$ cat config.mk
export PLATFORM = ihp-sg13g2
export DESIGN_NAME = ttc_irq_ctrl10
export DESIGN_NICKNAME = d
export VERILOG_FILES = /design/src/rtl/ttc_irq_ctrl10.sv
export SDC_FILE = /design/constraint.sdc
export NUM_CORES = 1
export LEC_CHECK = 0
export BUFFER_PORTS_ARGS = -buffer_cell sg13g2_buf_2
export CAP_MARGIN = 25
export CORE_MARGIN = 20
export CORE_UTILIZATION = 30
export DETAILED_ROUTE_END_ITERATION = 10
export GPL_TIMING_DRIVEN = 0
export PLACE_DENSITY = 0.59
export SKIP_LAST_GASP = 1
export SLEW_MARGIN = 10
export SYNTH_ARGS = -nofsm -noshare
export SYNTH_HDL_FRONTEND = slang
export SYNTH_SLANG_ARGS = --single-unit
$ cat constraint.sdc
create_clock -name pclk10 -period 2 [get_ports pclk10]
set_clock_uncertainty 0.15 [all_clocks]
set_input_delay 0.2 -clock pclk10 [delete_from_list [all_inputs] [get_ports pclk10]]
set_output_delay 0.2 -clock pclk10 [all_outputs]
set_load 0.01 [all_outputs]
$ cat src/rtl/ttc_irq_ctrl10.sv
// ttc_irq_ctrl10: interrupt collector for the triple timer counter.
// Latches edge/level events per TTC source, masks them, counts rising edges
// per source, and drives one prioritised, hold-off-gated interrupt line.
// Ports:
//   pclk10, n_p_reset10      clock, synchronous active-low reset
//   psel10..pwdata10         APB slave request (no wait states)
//   prdata10                 registered APB read data, 0 when idle
//   ttc_int10                TTC interrupt sources (bit 0 = source 1)
//   irq_out10, irq_id10      registered interrupt line and active source id
module ttc_irq_ctrl10 #(
  parameter int unsigned NUM_SRC = 3,
  parameter int unsigned CNT_W   = 8
) (
  input  logic               pclk10,
  input  logic               n_p_reset10,
  input  logic               psel10,
  input  logic               penable10,
  input  logic               pwrite10,
  input  logic [7:0]         paddr10,
  input  logic [31:0]        pwdata10,
  input  logic [NUM_SRC-1:0] ttc_int10,
  output logic [31:0]        prdata10,
  output logic               irq_out10,
  output logic [1:0]         irq_id10
);

  // Word indices of the register map
  localparam logic [5:0] A_RAW     = 6'h00;
  localparam logic [5:0] A_PEND    = 6'h01;
  localparam logic [5:0] A_MASK    = 6'h02;
  localparam logic [5:0] A_MODE    = 6'h03;
  localparam logic [5:0] A_VECTOR  = 6'h04;
  localparam logic [5:0] A_HOLDOFF = 6'h05;
  localparam logic [5:0] A_COUNT   = 6'h06;

  localparam logic [CNT_W-1:0] CNT_MAX = {CNT_W{1'b1}};

  logic [NUM_SRC-1:0] src_d;
  logic [NUM_SRC-1:0] pend;
  logic [NUM_SRC-1:0] mask;
  logic [NUM_SRC-1:0] mode;
  logic [CNT_W-1:0]   holdoff;
  logic [CNT_W-1:0]   hcnt;
  logic               irq_d;
  logic [CNT_W-1:0]   cnt [NUM_SRC];

  logic [5:0]         widx;
  logic               wr_en;
  logic               rd_setup;
  logic               rd_access;
  logic [NUM_SRC-1:0] rise;
  logic [NUM_SRC-1:0] set;
  logic [NUM_SRC-1:0] clr;
  logic [NUM_SRC-1:0] pend_nxt;
  logic [NUM_SRC-1:0] active;
  logic [1:0]         id_nxt;
  logic [CNT_W-1:0]   hcnt_nxt;
  logic               irq_nxt;
  logic               cnt_clr;
  logic [CNT_W-1:0]   cnt_nxt [NUM_SRC];
  logic [31:0]        rdata;

  logic unused;
  assign unused = ^{paddr10[1:0], pwdata10[31:CNT_W]};

  assign widx      = paddr10[7:2];
  assign wr_en     = psel10 & penable10 & pwrite10;
  assign rd_setup  = psel10 & ~penable10 & ~pwrite10;
  assign rd_access = psel10 & penable10 & ~pwrite10;

  // Event detection and pending update; a set beats a same-cycle W1C clear
  always_comb begin
    rise     = ttc_int10 & ~src_d;
    set      = (mode & rise) | (~mode & ttc_int10);
    clr      = (wr_en && widx == A_PEND) ? pwdata10[NUM_SRC-1:0] : '0;
    pend_nxt = (pend & ~clr) | set;
    active   = pend & mask;
  end

  // Priority encode: lowest-numbered source wins
  always_comb begin
    id_nxt = 2'd0;
    for (int i = NUM_SRC - 1; i >= 0; i--) begin
      if (active[i]) id_nxt = 2'(i + 1);
    end
  end

  // Hold-off reloads one cycle after the line falls; the line is gated on the
  // counter's next value so it stays low through the reload cycle itself
  always_comb begin
    hcnt_nxt = hcnt;
    if (irq_d && !irq_out10) hcnt_nxt = holdoff;
    else if (hcnt != '0)     hcnt_nxt = hcnt - CNT_W'(1);
    irq_nxt = (|active) && (hcnt_nxt == '0);
  end

  // Saturating per-source edge counters; an edge coinciding with a clear leaves 1
  always_comb begin
    cnt_clr = wr_en && (widx == A_COUNT);
    for (int i = 0; i < NUM_SRC; i++) begin
      cnt_nxt[i] = cnt[i];
      if (cnt_clr)                          cnt_nxt[i] = rise[i] ? CNT_W'(1) : '0;
      else if (rise[i] && cnt[i] != CNT_MAX) cnt_nxt[i] = cnt[i] + CNT_W'(1);
    end
  end

  // Read mux
  always_comb begin
    rdata = '0;
    case (widx)
      A_RAW:     rdata[NUM_SRC-1:0] = ttc_int10;
      A_PEND:    rdata[NUM_SRC-1:0] = pend;
      A_MASK:    rdata[NUM_SRC-1:0] = mask;
      A_MODE:    rdata[NUM_SRC-1:0] = mode;
      A_VECTOR:  rdata = {irq_out10, 29'd0, irq_id10};
      A_HOLDOFF: rdata[CNT_W-1:0] = holdoff;
      A_COUNT: begin
        for (int i = 0; i < NUM_SRC; i++) rdata[i*CNT_W +: CNT_W] = cnt[i];
      end
      default:   rdata = '0;
    endcase
  end

  always_ff @(posedge pclk10) begin
    if (!n_p_reset10) begin
      src_d     <= '0;
      pend      <= '0;
      mask      <= '0;
      mode      <= '1;
      holdoff   <= '0;
      hcnt      <= '0;
      irq_d     <= 1'b0;
      irq_out10 <= 1'b0;
      irq_id10  <= 2'd0;
      prdata10  <= '0;
      for (int i = 0; i < NUM_SRC; i++) cnt[i] <= '0;
    end else begin
      src_d     <= ttc_int10;
      pend      <= pend_nxt;
      hcnt      <= hcnt_nxt;
      irq_d     <= irq_out10;
      irq_out10 <= irq_nxt;
      irq_id10  <= id_nxt;
      for (int i = 0; i < NUM_SRC; i++) cnt[i] <= cnt_nxt[i];

      if (wr_en) begin
        case (widx)
          A_MASK:    mask    <= pwdata10[NUM_SRC-1:0];
          A_MODE:    mode    <= pwdata10[NUM_SRC-1:0];
          A_HOLDOFF: holdoff <= pwdata10[CNT_W-1:0];
          default:   ;
        endcase
      end

      // Capture in setup, hold through access, zero otherwise
      if (rd_setup)        prdata10 <= rdata;
      else if (!rd_access) prdata10 <= '0;
    end
  end

endmodule
==> results of run 1 <==
how the worst max path moves through the flow:
stage	from	to
3_5_place_dp	n_p_reset10	hcnt[3]
6_report	n_p_reset10	hcnt[3]
5_1_grt	n_p_reset10	hcnt[3]
3_3_place_gp	penable10	pend[0]
4_1_cts	n_p_reset10	prdata10[22]
2_1_floorplan	hcnt[0]	irq_out10
final cells by class:
cell class                 instances  area [µm²]
fill                            1494       14110
sequential                        81        3968
multi-input combinational        309        3023
timing repair buffer              76       754.8
clock buffer                      17       749.3
tie                               88       638.7
buffer                            26       315.7
inverter                          17       92.53
clock inverter                    15       81.65
worst max-delay path, stage by stage:
cell,delay [ps]
dlygate4sd3_1,380
buf_8,90
buf_1,160
inv_1,130
buf_1,160
buf_1,200
buf_1,160
buf_1,250
nor2_1,100
cell usage after synthesis, drive strengths merged (3+ instances only):
master,number,area share
dfrbpq,81,0.54
nor2,62,0.061
nand2,36,0.037
a21oi,32,0.039
a22oi,28,0.041
buf,26,0.043
and2,18,0.022
inv,17,0.012
nor3,17,0.021
nand2b,15,0.019
nor2b,14,0.018
nand3,13,0.016
xnor2,13,0.025
o21ai,12,0.015
nand4,9,0.013
nor4,9,0.019
a221oi,8,0.016
mux2,8,0.020
a21o,3,0.0051
and3,3,0.0051
or2,3,0.0037
or4,3,0.0061
per-stage QoR:
step | setup WS (ps) | std cells | util
2_1_floorplan | 785.9 | 521 | -
3_3_place_gp | 567.6 | 568 | 0.3567
3_5_place_dp | 245.5 | 584 | 0.3615
4_1_cts | 154.3 | 629 | 0.4055
5_1_grt | 71.43 | 629 | 0.4055
6_report | 187.9 | 629 | 0.4055
power groups by stage:
stage | Sequential [W] | Clock (W) | Combinational, W
2_1_floorplan | 0.00230 | 0 | 0.000252
3_3_place_gp | 0.00231 | 0 | 0.000312
3_5_place_dp | 0.00231 | 0 | 0.000325
4_1_cts | 0.00229 | 0.00180 | 0.000343
5_1_grt | 0.00230 | 0.00187 | 0.000380
6_report | 0.00229 | 0.00177 | 0.000345
logic make-up (layout without fill, tap and decap cells):
kind of cell	Yosys count	after routing	synth area share
other	2	88	0.001958
buffers and inverters	43	151	0.05507
xor gates and xnor gates	13	13	0.02546
and+or+nand+nor	205	205	0.2470
DFF	81	81	0.5353
muxes	8	8	0.01958
AOI/OAI and AO/OA	83	83	0.1156
routing by layer:
metal | global-route usage | vias up
Metal4 | 0 | 0
Metal1 | - | 1861
Metal3 | 0.08880 | 38
Metal2 | 0.1352 | 1531
Metal5 | 0 | -
state kept, by name (all words and copies together), names as in the netlist:
signal / count
irq_id10: 2
mode: 3
mask: 3
pend: 3
holdoff: 8
irq_out10: 1
prdata10: 25
hcnt: 8
cnt: 24
src_d: 3
irq_d: 1
layout by cell type, fill, tap and decap left out, drive strengths merged, types with 14 or more instances in the layout:
| cell type | netlist | final |
|---|---|---|
| nor2 | 62 | 62 |
| buf | 26 | 106 |
| nand2 | 36 | 36 |
| nor2b | 14 | 14 |
| tiehi | 1 | 81 |
| inv | 17 | 32 |
| and2 | 18 | 18 |
| nor3 | 17 | 17 |
| a22oi | 28 | 28 |
| nand2b | 15 | 15 |
| a21oi | 32 | 32 |
| dfrbpq | 81 | 81 |
==> key figures, run 1 <==
Routing
  – Final ANT Viol Nets: 0
  – Drt first pass iters: 4
  – Drt drc: 0
  – Metal3 routed WL: roughly 7000 µm
  – Iteration-0 DRC Markers: 120
  – Metal2 WL: 8348 µm
  – Total number of vias: between 3000 and 4000
  – Vias per inst: ~5.5
  – Drt wl/cell: approximately 25 µm
  – Wire length on Metal4: 190 µm
  – Post-Route WL: ~16000 µm
  – Highest routed layer: Metal4

Worst setup path
  – FF-to-FF Start: irq_d
  – Reg2reg end: irq_out10
  – Worst setup SP type: input pin
  – R2R depth: 7
  – Arrival time at the worst endpoint: roughly 1800 ps
  – Critical-path maximum fanout: 8
  – Worst path required time: 2020 ps
  – WS Path Type: in2reg
  – Flop-to-flop setup slack: between 500 and 600 ps
  – Endpoint type of the worst setup path: register

Timing
  – Max-fanout violation count: 1
  – Total negative slack: 0 ps
  – Slew @ Worst Pin: 317.1 ps
  – Post-layout min period: ~1800 ps
  – Hold Fails Final Rpt: 0
  – Fin crit share: 0.9060
  – RSZ-0062 raised after global routing: no
  – # setup viols final: 0
  – Final Max Slew Viols: 0
  – Relative slew slack: 0.8735
  – Fmax achieved: 551.9 MHz
  – Final hold slack: 61.21 ps

Floorplan
  – Tap Count: 0
  – # rows: 40
  – Core Box Area: 0.02373 mm²
  – Die area: about 0.04 mm²
  – IO Count: between 80 and 90
  – Initial Util: 0.3124
  – Die X-Extent: ~200 µm
  – Die height: 197.2 µm

Power and ir drop
  – Comb power frac: 0.078
  – Pleak: roughly 930 nW
  – Switch share: 0.1760
  – Register share of total power: 0.520
  – P per Cell Area: roughly 460 mW/mm²
  – Clock power frac: 0.401
  – Max VDD drop: 10.12 mV
  – Tot Pwr: 0.004409 W
  – Internal power: between 0.003 and 0.004 W
  – Switching power: about 0.00078 W

Yosys
  – Synth Warn #: 2
  – Cell variety after synth: 36
  – Synth Register Bits: 81
  – Post-synthesis sequential area ratio: 0.5353
  – Gate Count Post-Synth: ~440
  – Ys flop type: dfrbpq_1
  – Mapped Area: approximately 0.0074 mm²
  – Mean Syn Cell Area: 17.04 µm²

Hold path
  – Worst hold endpoint: prdata10[31]
  – Worst hold start: pwrite10
  – Hold depth: 4
  – Worst min path class: in2reg

Clock tree
  – Clock Path Buffers: 2
  – Worst skew pair latency: ~300 ps
  – Clock sink count: 81
  – CTS H-tree depth: 4
  – Clock transition at path regs: around 30 ps
  – Clk root buf: buf_8
  – Setup repair bufs after CTS: 0
  – Post-cts resize count: 0
  – CTS Hold Bufs: 13
  – CTS buffer count: 17
  – CTS tree: built

Finish
  – Area growth syn-to-layout: 29.81%
  – Antenna Cells: 0
  – Share of post-route cells with drive strength above 1: 0.1415
  – Final #Nets: about 660
  – Final non-filler cell area: between 0.009 and 0.01 mm²

GRT
  – Largest net degree at the start of global routing: 17
  – First-pass GRT wire length: between 20000 and 25000 µm
  – Vias in the first global route: between 3000 and 4000
  – Initial antenna violation count: 0
  – Global route total overflow: 0
  – Total GRT Usage: 0.05472

Flow run
  – Max-Cap Viols: 0

Placed design
  – # port buffers: 47
  – Dpl hpwl: roughly 13000 µm
  – RePlAce Congestion: approximately 0.52
  – Area after DPL: between 0.008 and 0.009 mm²

Outcome
  – Failing checks: fanout limit
  – Run status: finished with violations
No activity file was read; power rests on OpenSTA's default activity.
==> inputs of run 2 (changes only) <==
--- a/config.mk
+++ b/config.mk
@@ -7,11 +7,12 @@
 export LEC_CHECK = 0
 export BUFFER_PORTS_ARGS = -buffer_cell sg13g2_buf_2
 export CAP_MARGIN = 25
-export CORE_MARGIN = 20
+export CORE_MARGIN = 24
 export CORE_UTILIZATION = 30
 export DETAILED_ROUTE_END_ITERATION = 10
 export GPL_TIMING_DRIVEN = 0
 export PLACE_DENSITY = 0.59
+export REMOVE_ABC_BUFFERS = 1
 export SKIP_LAST_GASP = 1
 export SLEW_MARGIN = 10
 export SYNTH_ARGS = -nofsm -noshare
==> key figures, run 2 (synthesis gave the netlist of run 1 again) <==
Outcome
  – Run status: finished with violations (unchanged)
  – Failing checks: fanout limit (unchanged)

GRT
  – Vias in the first global route: 3545 (was 3582)
  – Initial antenna violation count: 0 (unchanged)
  – Total GRT Usage: 0.04942 (was 0.05472)
  – Largest net degree at the start of global routing: 17 (unchanged)
  – Global route total overflow: 0 (unchanged)
  – First-pass GRT wire length: 23460 µm (was 24050 µm)

Worst setup path
  – WS Path Type: in2reg (unchanged)
  – CP Cell Sequence: buf_2 > buf_1 > nor2b_2 > and3_2 > nand4_1 > nand2_2 > buf_1 > buf_1 > nor3_1 (was dlygate4sd3_1 > buf_8 > buf_1 > inv_1 > buf_1 > buf_1 > buf_1 > buf_1 > nor2_1)
  – Worst path required time: 2020 ps (about the same)
  – Worst setup SP type: input pin (unchanged)
  – Worst path bufs/invs: 4 (was 8)
  – Critical-path maximum fanout: 8 (unchanged)
  – Endpoint type of the worst setup path: register (unchanged)
  – Most common cell on crit path: buf_1 (unchanged)
  – Crit-path max cell delay: 410 ps (was 380 ps)
  – Worst path top cell family by delay: simple AND/OR/NAND/NOR gates (was buffers and inverters)
  – Arrival time at the worst endpoint: 1770 ps (was 1830 ps)
  – Slowest CP cell: nand4_1 (was dlygate4sd3_1)

Clock tree
  – Clk root buf: buf_8 (unchanged)
  – CTS tree: built (unchanged)
  – CTS H-tree depth: 4 (unchanged)
  – Worst skew pair latency: 300 ps (about the same)
  – Clock transition at path regs: 30 ps (about the same)
  – CTS buffer count: 17 (unchanged)
  – Clock Path Buffers: 2 (unchanged)
  – Clock sink count: 81 (unchanged)

Floorplan
  – Die height: 205.2 µm (was 197.2 µm)
  – IO Count: 83 (unchanged)
  – Initial Util: 0.3124 (unchanged)
  – Die X-Extent: 205.2 µm (was 197.2 µm)
  – Tap Count: 0 (unchanged)
  – # rows: 40 (unchanged)
  – Core Box Area: 0.02373 mm² (unchanged)
  – Die area: 0.04211 mm² (was 0.03889 mm²)

Finish
  – Area growth syn-to-layout: 26.46% (was 29.81%)
  – Share of post-route cells with drive strength above 1: 0.1305 (was 0.1415)
  – Final #Nets: 648 (was 664)
  – Final non-filler cell area: 0.009375 mm² (was 0.009624 mm²)
  – Fillcell total: 1496 (was 1494)
  – Most frequent cells in the layout: dfrbpq_1 (81), tiehi (81), nor2_1 (61), buf_2 (49), nand2_1 (33) (was dfrbpq_1 (81), tiehi (81), nor2_1 (61), buf_2 (50), nand2_1 (33))
  – Max FFs per register: 25 (unchanged)
  – Antenna Cells: 0 (unchanged)
  – Biggest register: prdata10 (unchanged)
  – Regs by FF count: prdata10 x25, cnt x24 (unchanged)

Timing
  – RSZ-0062 raised after global routing: no (unchanged)
  – Max-fanout violation count: 1 (unchanged)
  – Post-layout min period: 1754 ps (was 1812 ps)
  – Final hold slack: 56.85 ps (was 61.21 ps)
  – Hold Fails Final Rpt: 0 (unchanged)
  – Fmax achieved: 570.2 MHz (was 551.9 MHz)
  – Slew @ Worst Pin: 459.1 ps (was 317.1 ps)
  – Relative slew slack: 0.8169 (was 0.8735)
  – Final Max Slew Viols: 0 (unchanged)
  – Fin crit share: 0.8769 (was 0.9060)
  – # setup viols final: 0 (unchanged)

Routing
  – Post-Route WL: 15180 µm (was 15510 µm)
  – Drt drc: 0 (unchanged)
  – Drt wl/cell: 24.77 µm (was 24.66 µm)
  – Drt first pass iters: 5 (was 4)
  – Vias per inst: 5.533 (was 5.453)
  – Total number of vias: 3392 (was 3430)
  – Iteration-0 DRC Markers: 117 (was 120)
  – Final ANT Viol Nets: 0 (unchanged)

Placed design
  – RePlAce Congestion: 0.4926 (was 0.5162)
  – Dpl hpwl: 12030 µm (was 12620 µm)
  – Area after DPL: 0.008348 mm² (was 0.008580 mm²)
  – # port buffers: 49 (was 47)

Flow run
  – Max-Cap Viols: 0 (unchanged)

Power and ir drop
  – Pleak: 939.5 nW (was 929.9 nW)
  – Tot Pwr: 0.004406 W (was 0.004409 W)
  – Max VDD drop: 4.601 mV (was 10.12 mV)
  – P per Cell Area: 469.9 mW/mm² (was 458.2 mW/mm²)

Hold path
  – Worst min path class: in2reg (unchanged)
run 2: changes by cell type in the layout (fill, tap and decap cells not counted), sizes merged:
cell and change:
buf -15, dlygate4sd3 -1
run 2: what timing repair did:
item / CTS / global route
hold buffers: 12 / 0
resized for setup: 0 / 0
hold endpoints to repair: 16 / 0
setup buffers: 0 / 0
run 2: path summary, 6_finish.rpt:
path	to	slack [ps]	depth (start not counted)	start
setup reg to reg	irq_out10	450	7	irq_d
setup / recovery	cnt[0][13]	250	9	paddr10[2]
hold reg to reg	prdata10[31]	150	2	prdata10[31]
hold / removal	mask[1]	60	3	n_p_reset10
run 2: layer usage:
| metal | wire length [µm] | vias to the layer above | GRT usage |
|---|---|---|---|
| Metal3 | 6596 | 83 | 0.07812 |
| Metal2 | 8209 | 1482 | 0.1233 |
| Metal4 | 376 | 0 | 0.001256 |
| Metal5 | 0 | - | 0 |
| Metal1 | - | 1827 | - |
run 2: worst reg2reg max path: stages (launching register included):
cell      delay (ps)
dfrbpq_1         190
nor2b_1          120
buf_1            150
buf_1            190
nor2_1            80
a221oi_1         210
nand4_1          180
nor4_2           150
run 2: cell type report:
type / count / area [µm²] / share of cell area
Clock buffer: 17 / 749.3 / 0.07993
Inverter: 17 / 92.53 / 0.009870
Multi-Input combinational cell: 309 / 3023 / 0.3224
Timing Repair Buffer: 86 / 821.9 / 0.08767
Clock inverter: 15 / 81.65 / 0.008709
Sequential cell: 81 / 3968 / 0.4233
Tie cell: 88 / 638.7 / 0.06812
run 2: power breakdown:
group / switching, W / internal (W)
combinational: 0.000188 / 0.000151
clock: 0.000555 / 0.00122
sequential: 0.0000418 / 0.00225
run 2: per-stage QoR:
stage                     worst slack, ps  utilization  instances  TNS, ps
after CTS                           264.4       0.3950        613        0
final                               246.3       0.3950        613        0
after detailed placement           -54.07       0.3518        569   -351.0
after global placement              160.9       0.3441        544        0
after global routing                116.9       0.3950        613        0
after floorplan                     650.2            -        495        0
==> inputs of run 3 (changes only) <==
--- a/config.mk
+++ b/config.mk
@@ -12,6 +12,7 @@
 export DETAILED_ROUTE_END_ITERATION = 10
 export GPL_TIMING_DRIVEN = 0
 export PLACE_DENSITY = 0.59
+export RECOVER_POWER = 25
 export REMOVE_ABC_BUFFERS = 1
 export SKIP_LAST_GASP = 1
 export SLEW_MARGIN = 10
==> key figures, run 3 (synthesis gave the netlist of run 1 again) <==
Timing
  – # setup viols final: 0 (unchanged)
  – RSZ-0062 raised after global routing: no (unchanged)
  – Max-fanout violation count: 1 (unchanged)
  – Post-layout min period: 1763 ps (was 1754 ps)
  – Final Max Slew Viols: 0 (unchanged)
  – Hold Fails Final Rpt: 0 (unchanged)
  – Final hold slack: 63.94 ps (was 56.85 ps)
  – Relative slew slack: 0.8152 (was 0.8169)
  – Slew @ Worst Pin: 463.4 ps (was 459.1 ps)
  – Fmax achieved: 567.3 MHz (was 570.2 MHz)
  – Total negative slack: 0 ps (unchanged)
  – Fin crit share: 0.8814 (was 0.8769)

Worst setup path
  – Reg2reg end: irq_out10 (unchanged)
  – Worst path required time: 2020 ps (about the same)
  – Endpoint type of the worst setup path: register (unchanged)
  – CP Cell Sequence: buf_2 > buf_1 > nor2b_2 > and3_2 > nand4_1 > nand2_2 > buf_1 > buf_1 > nor3_1 (unchanged)
  – Flop-to-flop setup slack: 450 ps (about the same)
  – Slowest CP cell: nand4_1 (unchanged)
  – Most common cell on crit path: buf_1 (unchanged)
  – Crit-path max cell delay: 420 ps (was 410 ps)
  – Critical-path maximum fanout: 8 (unchanged)
  – WS Path Type: in2reg (unchanged)
  – Worst setup SP type: input pin (unchanged)
  – FF-to-FF Start: irq_d (unchanged)
  – Arrival time at the worst endpoint: 1780 ps (was 1770 ps)
  – R2R depth: 7 (unchanged)

Floorplan
  – Tap Count: 0 (unchanged)
  – Core Box Area: 0.02373 mm² (unchanged)
  – Die height: 205.2 µm (unchanged)
  – Initial Util: 0.3124 (unchanged)
  – Die X-Extent: 205.2 µm (unchanged)
  – Die area: 0.04211 mm² (unchanged)
  – IO Count: 83 (unchanged)
  – # rows: 40 (unchanged)

Routing
  – Drt drc: 0 (unchanged)
  – Final ANT Viol Nets: 0 (unchanged)
  – Drt first pass iters: 6 (was 5)
  – Total number of vias: 3400 (was 3392)
  – Drt wl/cell: 24.80 µm (was 24.77 µm)
  – Post-Route WL: 15200 µm (was 15180 µm)
  – Iteration-0 DRC Markers: 125 (was 117)
  – Vias per inst: 5.546 (was 5.533)

GRT
  – Vias in the first global route: 3545 (unchanged)
  – Total GRT Usage: 0.04942 (unchanged)
  – Global route total overflow: 0 (unchanged)
  – First-pass GRT wire length: 23460 µm (unchanged)
  – Initial antenna violation count: 0 (unchanged)
  – Largest net degree at the start of global routing: 17 (unchanged)

Hold path
  – Worst hold start: pwrite10 (was n_p_reset10)
  – Worst hold endpoint: prdata10[31] (was mask[1])
  – Hold depth: 4 (was 3)
  – Worst min path class: in2reg (unchanged)

Placed design
  – Placed cell count: 569 (unchanged)
  – # port buffers: 49 (unchanged)
  – Area after DPL: 0.008348 mm² (unchanged)
  – Dpl hpwl: 12030 µm (unchanged)
  – RePlAce Congestion: 0.4926 (unchanged)

Clock tree
  – Clock Path Buffers: 2 (unchanged)
  – CTS tree: built (unchanged)
  – Setup repair bufs after CTS: 0 (unchanged)
  – Clock sink count: 81 (unchanged)
  – Clk root buf: buf_8 (unchanged)
  – CTS H-tree depth: 4 (unchanged)
  – CTS Hold Bufs: 12 (unchanged)
  – Clock transition at path regs: 30 ps (about the same)
  – Post-cts resize count: 0 (unchanged)
  – Worst skew pair latency: 300 ps (about the same)
  – CTS buffer count: 17 (unchanged)

Finish
  – Area growth syn-to-layout: 25.82% (was 26.46%)
  – Final non-filler cell total: 613 (unchanged)
  – Final non-filler cell area: 0.009328 mm² (was 0.009375 mm²)
  – Antenna Cells: 0 (unchanged)
  – Regs by FF count: prdata10 x25, cnt x24 (unchanged)
  – Share of post-route cells with drive strength above 1: 0.08809 (was 0.1305)
  – Most frequent cells in the layout: dfrbpq_1 (81), tiehi (81), nor2_1 (61), buf_1 (51), nand2_1 (33) (was dfrbpq_1 (81), tiehi (81), nor2_1 (61), buf_2 (49), nand2_1 (33))
  – Max FFs per register: 25 (unchanged)
  – Final #Nets: 648 (unchanged)
  – Biggest register: prdata10 (unchanged)

Power and ir drop
  – Switch share: 0.1784 (was 0.1780)
  – Comb power frac: 0.077 (about the same)
  – Register share of total power: 0.520 (about the same)
  – Clock power frac: 0.403 (about the same)
  – Switching power: 0.0007863 W (was 0.0007841 W)
  – Max VDD drop: 4.610 mV (was 4.601 mV)
  – P per Cell Area: 472.5 mW/mm² (was 469.9 mW/mm²)
  – Internal power: 0.003620 W (was 0.003621 W)
  – Tot Pwr: 0.004407 W (was 0.004406 W)
  – Pleak: 939.6 nW (was 939.5 nW)

Outcome
  – Failing checks: fanout limit (unchanged)
  – Run status: finished with violations (unchanged)

Flow run
  – Max-Cap Viols: 0 (unchanged)
[run 3: cell count changes in the layout (fill, tap and decap cells not counted)]
cell	previous run	this run
buf_1	25	51
buf_2	49	23
[run 3: through the flow]
stage / util / setup WS [ps]
5_1_grt: 0.3930 / 116.9
4_1_cts: 0.3950 / 264.4
3_5_place_dp: 0.3518 / -54.07
6_report: 0.3930 / 237.1
3_3_place_gp: 0.3441 / 160.9
2_1_floorplan: - / 650.2
[run 3: worst max-delay path by stage]
stage,cells past startpoint,end,start
after floorplan,5,cnt[0][13],paddr10[4]
after global placement,6,cnt[0][14],paddr10[2]
after detailed placement,9,cnt[0][13],paddr10[2]
after CTS,9,cnt[0][13],paddr10[2]
after global routing,9,cnt[0][13],paddr10[2]
final,9,cnt[0][13],paddr10[2]
[run 3: power by group through the flow]
stage	clock network [W]	logic (W)	registers, W
after floorplan	0	0.000232	0.00230
after global placement	0	0.000295	0.00231
after detailed placement	0	0.000316	0.00231
after CTS	0.00181	0.000332	0.00229
after global routing	0.00188	0.000372	0.00230
final	0.00178	0.000338	0.00229
[run 3: metal layers]
metal / routed length [µm] / up-vias / global-route usage
Metal1: - / 1826 / -
Metal2: 8180 / 1494 / 0.1233
Metal3: 6617 / 80 / 0.07812
Metal4: 405 / 0 / 0.001256
Metal5: 0 / - / 0
[run 3: layout make-up]
class                           instances  area (µm²)
Sequential cell                        81        3968
Clock buffer                           17       749.3
Fill cell                            1503       14400
Tie cell                               88       638.7
Clock inverter                         15       81.65
Inverter                               17       92.53
Timing Repair Buffer                   86       774.7
Multi-Input combinational cell        309        3023
[run 3: worst max-delay path: cells and delay by family]
family | cells | cell delay [ps]
simple gates | 5 | 940
buf+inv | 4 | 650
